### config.mk
export PLATFORM = ihp-sg13g2
export DESIGN_NAME = display_arbiter
export DESIGN_NICKNAME = d
export VERILOG_FILES = /design/src/rtl/display_arbiter.sv
export SDC_FILE = /design/constraint.sdc
export NUM_CORES = 1
export LEC_CHECK = 0
export ABC_AREA = 1
export BUFFER_PORTS_ARGS = -buffer_cell sg13g2_buf_2
export CORE_UTILIZATION = 23
export DETAILED_ROUTE_END_ITERATION = 8
export PLACE_DENSITY = 0.4
export SLEW_MARGIN = 20
export SYNTH_ARGS = -nofsm -noshare
export SYNTH_HDL_FRONTEND = slang
export SYNTH_SLANG_ARGS = --single-unit
### constraint.sdc
create_clock -name clk -period 2.1 [get_ports clk]
set_clock_uncertainty 0.1 [all_clocks]
set_input_delay 0.315 -clock clk [delete_from_list [all_inputs] [get_ports clk]]
set_output_delay 0.315 -clock clk [all_outputs]
set_load 0.01 [all_outputs]
### src/rtl/display_arbiter.sv
// rtl/display_arbiter.sv - four-service seven-segment display arbiter with digit scan and blink
//
// Purpose: grants the shared 4-digit display to one service at a time and shows
// idle_num when no service owns it. A one-cycle blank GAP separates every change
// of owner. The block scans one digit per slot and blanks masked digits during
// the off phase of the blink cycle.
//
// Ports:
//   clk        system clock
//   resetn     asynchronous reset, active-high despite the name
//   req[3:0]   service requests (bit3 = svc1, bit2 = svc2, bit1 = svc3, bit0 = svc4)
//   num_bus    BCD numbers, 16 bits per service, same bit ordering as req
//   blink_bus  per-digit blink masks, 4 bits per service, bit3 = leftmost digit
//   idle_num   BCD number shown while idle
//   grant      one-hot owner (registered), 0 in IDLE/GAP
//   an         one-hot digit enable (registered), an[3] = leftmost digit
//   seg        segments {g,f,e,d,c,b,a} (registered), active-high
module display_arbiter #(
  parameter int SCAN_DIV   = 1000,
  parameter int BLINK_HALF = 250
) (
  input  logic        clk,
  input  logic        resetn,
  input  logic [3:0]  req,
  input  logic [63:0] num_bus,
  input  logic [15:0] blink_bus,
  input  logic [15:0] idle_num,
  output logic [3:0]  grant,
  output logic [3:0]  an,
  output logic [6:0]  seg
);

  localparam int SW = (SCAN_DIV > 1) ? $clog2(SCAN_DIV) : 1;
  localparam int FW = (BLINK_HALF > 1) ? $clog2(BLINK_HALF) : 1;
  localparam logic [SW-1:0] SLOT_LAST  = SW'(SCAN_DIV - 1);
  localparam logic [FW-1:0] FRAME_LAST = FW'(BLINK_HALF - 1);

  typedef enum logic [1:0] {
    S_IDLE = 2'd0,
    S_GAP  = 2'd1,
    S_OWN  = 2'd2
  } state_t;

  state_t          r_state, w_state_nxt;
  logic [1:0]      r_owner, w_owner_nxt;   // req bit index: pending owner in GAP, owner in OWN
  logic            r_pend,  w_pend_nxt;    // GAP has a valid pending owner
  logic [SW-1:0]   r_slot,  w_slot_nxt;
  logic [1:0]      r_digit, w_digit_nxt;
  logic [FW-1:0]   r_frame, w_frame_nxt;
  logic            r_phase, w_phase_nxt;   // 1 = blink phase on (digits visible)
  logic [3:0]      r_grant, w_grant_nxt;
  logic [3:0]      r_an,    w_an_nxt;
  logic [6:0]      r_seg,   w_seg_nxt;
  logic            w_slot_wrap;
  logic            w_frame_adv;
  logic            w_enter_own;
  logic [15:0]     w_src;
  logic [3:0]      w_nib;

  // Service 4 (bit0) wins, then services 1, 2, 3.
  function automatic logic [1:0] f_pick(input logic [3:0] r);
    if (r[0])      return 2'd0;
    else if (r[3]) return 2'd3;
    else if (r[2]) return 2'd2;
    else           return 2'd1;
  endfunction

  function automatic logic [6:0] f_decode(input logic [3:0] v);
    case (v)
      4'd0:    return 7'b0111111;
      4'd1:    return 7'b0000110;
      4'd2:    return 7'b1011011;
      4'd3:    return 7'b1001111;
      4'd4:    return 7'b1100110;
      4'd5:    return 7'b1101101;
      4'd6:    return 7'b1111101;
      4'd7:    return 7'b0000111;
      4'd8:    return 7'b1111111;
      4'd9:    return 7'b1101111;
      default: return 7'b0000000;
    endcase
  endfunction

  // State register
  always_ff @(posedge clk or posedge resetn) begin
    if (resetn) begin
      r_state <= S_IDLE;
      r_owner <= 2'd0;
      r_pend  <= 1'b0;
    end else begin
      r_state <= w_state_nxt;
      r_owner <= w_owner_nxt;
      r_pend  <= w_pend_nxt;
    end
  end

  // Next-state logic
  always_comb begin
    w_state_nxt = r_state;
    w_owner_nxt = r_owner;
    w_pend_nxt  = r_pend;
    case (r_state)
      S_IDLE: begin
        if (|req) begin
          w_state_nxt = S_GAP;
          w_owner_nxt = f_pick(req);
          w_pend_nxt  = 1'b1;
        end
      end
      S_GAP: begin
        // The pending owner must still be requesting, otherwise fall back to idle.
        if (r_pend && req[r_owner]) begin
          w_state_nxt = S_OWN;
        end else begin
          w_state_nxt = S_IDLE;
          w_pend_nxt  = 1'b0;
        end
      end
      S_OWN: begin
        if (!req[r_owner]) begin
          // Release: next owner is the best remaining request, if any.
          w_state_nxt = S_GAP;
          w_owner_nxt = f_pick(req);
          w_pend_nxt  = |req;
        end else if (r_owner != 2'd0 && req[0]) begin
          // Only service 4 may preempt.
          w_state_nxt = S_GAP;
          w_owner_nxt = 2'd0;
          w_pend_nxt  = 1'b1;
        end
      end
      default: begin
        w_state_nxt = S_IDLE;
        w_pend_nxt  = 1'b0;
      end
    endcase
  end

  // Scan and blink counters
  always_comb begin
    w_slot_wrap = (r_slot == SLOT_LAST);
    w_slot_nxt  = w_slot_wrap ? '0 : r_slot + SW'(1);
    w_digit_nxt = w_slot_wrap ? r_digit - 2'd1 : r_digit;
    w_frame_adv = w_slot_wrap && (r_digit == 2'd0);
    w_enter_own = (w_state_nxt == S_OWN) && (r_state != S_OWN);
    w_frame_nxt = r_frame;
    w_phase_nxt = r_phase;
    if (w_enter_own) begin
      w_frame_nxt = '0;
      w_phase_nxt = 1'b1;
    end else if (w_frame_adv) begin
      if (r_frame == FRAME_LAST) begin
        w_frame_nxt = '0;
        w_phase_nxt = ~r_phase;
      end else begin
        w_frame_nxt = r_frame + FW'(1);
      end
    end
  end

  // Output logic: computed from next-state values so the registered outputs
  // always agree with the state and digit held in the same cycle.
  always_comb begin
    w_grant_nxt = 4'b0000;
    w_an_nxt    = 4'b0000;
    w_seg_nxt   = 7'b0000000;
    w_src       = idle_num;
    w_nib       = 4'h0;
    if (w_state_nxt == S_OWN) begin
      w_grant_nxt = 4'b0001 << w_owner_nxt;
      w_src       = num_bus[{w_owner_nxt, 4'b0000} +: 16];
    end
    if (w_state_nxt != S_GAP) begin
      w_nib     = w_src[{w_digit_nxt, 2'b00} +: 4];
      w_an_nxt  = 4'b0001 << w_digit_nxt;
      w_seg_nxt = f_decode(w_nib);
      if (w_state_nxt == S_OWN && !w_phase_nxt && blink_bus[{w_owner_nxt, w_digit_nxt}])
        w_seg_nxt = 7'b0000000;
    end
  end

  always_ff @(posedge clk or posedge resetn) begin
    if (resetn) begin
      r_slot  <= '0;
      r_digit <= 2'd3;
      r_frame <= '0;
      r_phase <= 1'b1;
      r_grant <= 4'b0000;
      r_an    <= 4'b1000;
      r_seg   <= 7'b0000000;
    end else begin
      r_slot  <= w_slot_nxt;
      r_digit <= w_digit_nxt;
      r_frame <= w_frame_nxt;
      r_phase <= w_phase_nxt;
      r_grant <= w_grant_nxt;
      r_an    <= w_an_nxt;
      r_seg   <= w_seg_nxt;
    end
  end

  assign grant = r_grant;
  assign an    = r_an;
  assign seg   = r_seg;

endmodule

==> qor.csv, run 1 <==
stage,metric,value,unit
outcome,status,"finished, final reports clean",
logic_synthesis,synth_common_cells,"nand2_1, nor2_1, dfrbpq_1, inv_1, nand3_1",
placement,place.gp.congestion,0.5993,
route,ant_nets,0,
sta,period_minus_slack,1.938,ns
worst_setup_path,startpoint,r_slot[7],
hold_path,hold_path_startpoint,r_slot[0],
worst_setup_path,r2r-start,r_slot[7],
route,via_per_inst,5.324,
final_layout,areaGrowthSynthToFinish,34.20,%
clocking,clock_latency,0.17,ns
sta,slew_viol_final,0,
floorplanning,core,22290,um2
logic_synthesis,synth_area,5289,um2
sta,rsz0062_at_grt,true,
clocking,cts-root-buf,buf_8,
hold_path,hold_path_class,register to register,
power,p_leak,976.6,nW
logic_synthesis,syn_inst,418,
sta,clock.fmax,0.5160,GHz
worst_setup_path,slowest_stage,dfrbpq_1,
placement,dp_slack,-0.06636,ns
clocking,tritoncts,built,
clocking,cts_buffers,9,
worst_setup_path,critPathRequiredTime,2.05,ns
clocking,cts_buffer_depth,2,
global_route,grtUsageTotal,6.004,%
logic_synthesis,synth.distinct_cells,27,
logic_synthesis,synth_top_cell_by_area,dfrbpq_1,
worst_setup_path,critPathKind,register to register,
clocking,path_clk_slew,0.03,ns
logic_synthesis,syn_avg_cell_area,12.65,um2
final_layout,drive_above_1_share,35.46,%
worst_setup_path,arrival,1.89,ns
sta,finalSetupViolCount,0,
logic_synthesis,ys_seq_area_share,37.98,%
logic_synthesis,synth_area_leaders,"dfrbpq_1, nand2_1, nor2_1",
floorplanning,die_h,186.6,um
global_route,globalRoute.totalOverflow,0,
power,p_total,3.483,mW
run,maxCapViolations,0,
logic_synthesis,synth_fp_nets,520,
power,ir_worst_vdd,5972,uV
floorplanning,fp.dieW,186.6,um
sta,postLayoutSetupSlackWorst,0.1620,ns
logic_synthesis,ys_ff_latch,41,
route,vias,3168,
clocking,cts_sinks,41,
route,drc,0,
final_layout,fillers,1568,
global_route,grt_antenna_before_repair,0,
sta,relSlewSlack,89.24,%
placement,dp_hpwl,12980,um
floorplanning,start_util,23.73,%
route,routed_wl,15180,um
final_layout,final_nets,692,
sta,hold_viol,0,
logic_synthesis,synth_warnings,1,
logic_synthesis,yosysTopAreaCellShare,37.98,%
sta,drv_fanout,0,
floorplanning,core.rowCount,39,
final_layout,antennaDiodeCount,0,
global_route,grt_max_degree,9,
logic_synthesis,synthFlopType,dfrbpq_1,
worst_setup_path,endpoint_kind,register,
global_route,grt_first_pass_wirelength,23230,um
placement,portBuffers,116,
sta,worst_pin_slew,0.2699,ns
route,wire_per_inst,25.52,um
worst_setup_path,cp_cell_sequence,"inv_1, nor3_1, nand3_1, inv_2, nand2_1, inv_1, nor2_2, inv_1, nor2_2, buf_2, buf_8, a221oi_1, a21oi_1, nor2_1, nand2_1, nand2_1, nand2_2, nand2b_2, nor2_1",
floorplanning,io_pins,117,
worst_setup_path,worst_path_largest_cell_delay,0.20,ns
route,firstDrtPassIters,4,
logic_synthesis,yosysMostFrequentCell,nand2_1,
power,p_per_area,490.7,nW/um2
worst_setup_path,path_max_fanout,7,
floorplanning,n_tap_cell,0,
worst_setup_path,critPathLaunchType,register,
route,drt_iter0_drc,114,
clocking,h-tree-depth,3,
global_route,grt_pass1_vias,3532,
sta,post-route-period-util,92.29,%
floorplanning,fp.dieArea,34830,um2
[kinds of logic after synthesis]
kind of cell / synth area share, %
simple gates: 42.51
buf+inv: 8.989
compound gates: 9.423
flops: 37.98
xor+xnor: 1.098
[area by class of cell]
cell class / count / area, um2 / share of cell area, %
clock buffers: 9 / 212.3 / 2.991
clock inverters: 7 / 38.10 / 0.5368
inverters: 44 / 254.0 / 3.579
multi-input cells: 318 / 2899 / 40.85
flip-flops and latches: 41 / 2014 / 28.37
repair buffers: 176 / 1680 / 23.67
[metal layers]
| layer | part of all wire, % | vias to the layer above | wire length (um) | track usage [%] |
|---|---|---|---|---|
| Metal5 | 0 | - | 0 | 0 |
| Metal4 | 0.59 | 0 | 89 | 0 |
| Metal3 | 48 | 25 | 7340 | 10.53 |
| Metal2 | 51 | 1384 | 7754 | 13.77 |
| Metal1 | - | 1759 | - | - |
[final timing paths]
check                             to  slack (ns)  cells after the start
max                           seg[6]        0.16                     19
min                        r_slot[0]        0.16                      1
max reg2reg                   seg[6]        0.16                     19
min reg2reg                r_slot[0]        0.16                      1
max in group asynchronous     seg[6]        1.03                      4
min in group asynchronous  r_slot[8]        0.40                      2
[repair_timing]
action,4_1_cts,5_1_grt
setup endpoints to repair,0,7
hold buffers,0,0
setup buffers,0,2
resized for setup,0,37
[cells in the final DEF, fill, tap and decap left out, types with 3 or more instances in the layout]
cell type / count
buf_2: 126
nand2_1: 62
nor2_1: 54
inv_1: 45
nand3_1: 39
dfrbpq_1: 38
buf_1: 36
nand2_2: 23
nor2_2: 21
a21oi_1: 20
nand4_1: 18
a22oi_1: 17
buf_8: 17
nor3_1: 16
nor2b_1: 16
o21ai_1: 13
buf_4: 6
inv_2: 5
nor2b_2: 4
nor3_2: 3
xnor2_1: 3
dfrbpq_2: 3
[metrics by stage]
step	utilization [%]	setup TNS, ns	hold slack, ns	instance area (um2)	cells
after floorplan	-	0	0.1580	5289	418
after global placement	30.02	-0.2817	0.1694	6692	577
after detailed placement	30.02	-0.3317	0.1728	6692	577
after CTS	31.14	0	0.1820	6942	593
after global routing	31.84	-0.01426	0.1717	7098	595
final	31.84	0	0.1612	7098	595
[power by group]
| group | switching [mW] | total (mW) | internal, mW |
|---|---|---|---|
| clock | 0.218 | 0.544 | 0.325 |
| sequential | 0.0458 | 1.28 | 1.24 |
| combinational | 0.927 | 1.66 | 0.731 |
| total | 1.19 | 3.48 | 2.29 |
[flip-flops by register name (all words and copies together) (netlist names)]
register / cells
r_slot: 10
r_frame: 8
seg: 7
an: 4
grant: 4
r_digit: 2
r_owner: 2
r_state: 2
r_pend: 1
r_phase: 1
[worst max-delay path, delay by kind of cell (launching register included)]
kind,cells,cell delay [ns]
AO/OA/AOI/OAI,2,0.23
buffers and inverters,6,0.42
flip-flops,1,0.20
AND/OR/NAND/NOR,11,0.86
(Power assumes the default switching activity.)
==> run 2, diff against run 1 <==
--- a/config.mk
+++ b/config.mk
@@ -7,10 +7,12 @@
 export LEC_CHECK = 0
 export ABC_AREA = 1
 export BUFFER_PORTS_ARGS = -buffer_cell sg13g2_buf_2
+export CELL_PAD_IN_SITES_DETAIL_PLACEMENT = 0
+export CELL_PAD_IN_SITES_GLOBAL_PLACEMENT = 2
 export CORE_UTILIZATION = 23
 export DETAILED_ROUTE_END_ITERATION = 8
-export PLACE_DENSITY = 0.4
-export SLEW_MARGIN = 20
+export PLACE_DENSITY = 0.63
+export SLEW_MARGIN = 5
 export SYNTH_ARGS = -nofsm -noshare
 export SYNTH_HDL_FRONTEND = slang
 export SYNTH_SLANG_ARGS = --single-unit
==> qor.csv, run 2 (synthesis results as in run 1) <==
stage,metric,value,unit,change
worst_setup_path,arrival,1.92,ns,+0.03 ns
floorplanning,fp.dieArea,34830,um2,unchanged
route,drt_iter0_drc,96,,-16%
hold_path,hold_path_class,register to register,,
worst_setup_path,critPathRequiredTime,2.05,ns,about the same
clocking,clock_latency,0.17,ns,about the same
worst_setup_path,slowest_stage,dfrbpq_2,,
route,firstDrtPassIters,4,,unchanged
power,power.switching,1.267,mW,+6.4%
power,p_per_area,498.1,nW/um2,+1.5%
placement,dp_slack,-0.06986,ns,-0.003503 ns
sta,rsz0062_at_grt,true,,
power,p_leak,965.8,nW,-1.1%
sta,period_minus_slack,1.973,ns,+0.03517 ns
final_layout,final_common_cell,buf_2,,
clocking,h-tree-depth,3,,unchanged
placement,place.gp.congestion,0.5957,,-0.60%
worst_setup_path,crit_top_cell,nand2_2,,
worst_setup_path,path_max_fanout,6,,-1
sta,relSlewSlack,88.60,%,-0.64 points
placement,dp.cells,581,,+0.69%
clocking,cts_buffer_depth,2,,unchanged
worst_setup_path,cp_cell_sequence,"buf_1, o21ai_1, nand2_2, nand2_2, nand3_1, buf_4, buf_2, nand4_1, nand2_1, nor2_2, nor2_1, nor2_2, nand3_1, nand2_2, nand2_2, a21oi_1, nor2b_1",,
sta,finalSetupViolCount,0,,unchanged
sta,postLayoutSetupSlackWorst,0.1268,ns,-0.03517 ns
power,p_clk_share,14.8,%,-0.8 points
global_route,grt_max_degree,9,,unchanged
final_layout,fin_util,32.74,%,+0.90 points
placement,portBuffers,116,,unchanged
global_route,grtUsageTotal,5.885,%,-0.12 points
power,combPwrFrac,50.0,%,+2.4 points
clocking,cts_buffers,9,,unchanged
route,wire_per_inst,24.94,um,-2.3%
power,p_total,3.635,mW,+4.4%
route,vias,3325,,+5.0%
clocking,tritoncts,built,,
final_layout,drive_above_1_share,34.68,%,-0.78 points
final_layout,final_nets,714,,+3.2%
clocking,cts_sinks,41,,unchanged
final_layout,areaGrowthSynthToFinish,37.98,%,
floorplanning,fp.dieW,186.6,um,unchanged
final_layout,fillers,1553,,-0.96%
sta,slew_viol_final,0,,unchanged
final_layout,seq_area,2010,um2,-0.18%
global_route,use_metal4,0,%,unchanged
clocking,cts-root-buf,buf_8,,
route,ant_nets,0,,unchanged
worst_setup_path,critPathLaunchType,register,,
global_route,grt_antenna_before_repair,0,,unchanged
final_layout,final_cell_mix,"buf_2, nand2_1, buf_1",,
route,drc,0,,unchanged
floorplanning,start_util,23.73,%,unchanged
sta,post-route-period-util,93.96,%,+1.7 points
floorplanning,core,22290,um2,unchanged
sta,drv_fanout,0,,unchanged
floorplanning,core.rowCount,39,,unchanged
worst_setup_path,critPathKind,register to register,,
outcome,status,"finished, final reports clean",,
sta,clock.fmax,0.5068,GHz,-1.8%
global_route,grt_first_pass_wirelength,23060,um,-0.74%
global_route,globalRoute.totalOverflow,0,,unchanged
clocking,path_clk_slew,0.03,ns,about the same
final_layout,finalNonFillerCells,617,,+3.7%
floorplanning,die_h,186.6,um,unchanged
placement,dp_hpwl,12960,um,-0.17%
hold_path,hold_path_depth,1,,unchanged
worst_setup_path,endpoint_kind,register,,
route,via_per_inst,5.389,,+1.2%
run,maxCapViolations,0,,unchanged
power,p_int,2.368,mW,+3.3%
final_layout,antennaDiodeCount,0,,unchanged
global_route,top_usage_layer,Metal2,,
power,ir_worst_vdd,4969,uV,-17%
power,seq_power_share,35.3,%,-1.5 points
floorplanning,n_tap_cell,0,,unchanged
power,p_sw_share,34.84,%,+0.66 points
sta,hold_viol,0,,unchanged
global_route,use_metal2,13.58,%,-0.19 points
final_layout,regMostFlops,r_slot,,
clocking,cts_hold_buffers,0,,unchanged
global_route,grt_pass1_vias,3467,,-1.8%
final_layout,largest_reg_flops,10,,unchanged
final_layout,multi_input_area,2932,um2,+1.1%
floorplanning,io_pins,117,,unchanged
global_route,grt_util_metal3,10.25,%,-0.27 points
worst_setup_path,worst_path_largest_cell_delay,0.21,ns,about the same
route,routed_wl,15390,um,+1.4%
worst_setup_path,worstRegToRegCells,17,,-2
sta,worst_pin_slew,0.2859,ns,+0.01594 ns
==> run 2: changes by cell type in the layout (fill, tap and decap cells not counted), sizes merged <==
| cell | before | now |
|---|---|---|
| buf | 185 | 207 |
==> run 2: final timing paths <==
path | start | slack, ns | end
min in group asynchronous | resetn | 0.37 | r_slot[6]
worst min register to register | r_slot[1] | 0.18 | r_slot[1]
max in group asynchronous | resetn | 1.07 | r_frame[5]
worst max register to register | r_owner[0] | 0.13 | seg[3]
worst min-delay path | r_slot[1] | 0.18 | r_slot[1]
worst max-delay path | r_owner[0] | 0.13 | seg[3]
==> run 2: what timing repair did <==
action                     CTS  global route
setup endpoints to repair    0             8
gates resized for setup      0            44
setup buffers                0            20
==> run 2: per-stage QoR <==
stage / hold slack [ns] / area [um2] / TNS [ns]
after global placement: 0.1677 / 6693 / -0.2932
after detailed placement: 0.1712 / 6693 / -0.3971
after global routing: 0.1974 / 7298 / -0.2370
final: 0.1766 / 7298 / 0
after CTS: 0.1816 / 6944 / 0
after floorplan: 0.1580 / 5289 / 0
==> run 2: layer usage <==
layer	share of wire (%)	vias up	wire length (um)
Metal1	-	1810	-
Metal3	48	24	7311
Metal5	0	-	0
Metal4	1.2	0	183
Metal2	51	1491	7894
==> run 2: power by group through the flow <==
stage	Sequential (mW)	Clock [mW]	Combinational [mW]
2_1_floorplan	1.29	0	1.00
3_3_place_gp	1.29	0	1.58
3_5_place_dp	1.29	0	1.58
4_1_cts	1.28	0.551	1.59
5_1_grt	1.29	0.582	2.02
6_report	1.28	0.538	1.82
==> run 2: cell type report <==
cell class	count	area share, %
Clock inverter	7	0.5221
Timing Repair Buffer	198	25.44
Multi-Input combinational cell	318	40.18
Inverter	44	3.406
Sequential cell	41	27.55
Clock buffer	9	2.909
==> run 2: critical path: cells and delay by family (launching register included) <==
family / cells / cell delay, ns
and+or+nand+nor: 12 / 0.99
buffers and inverters: 3 / 0.31
AOI/OAI and AO/OA: 2 / 0.25
DFF: 1 / 0.21
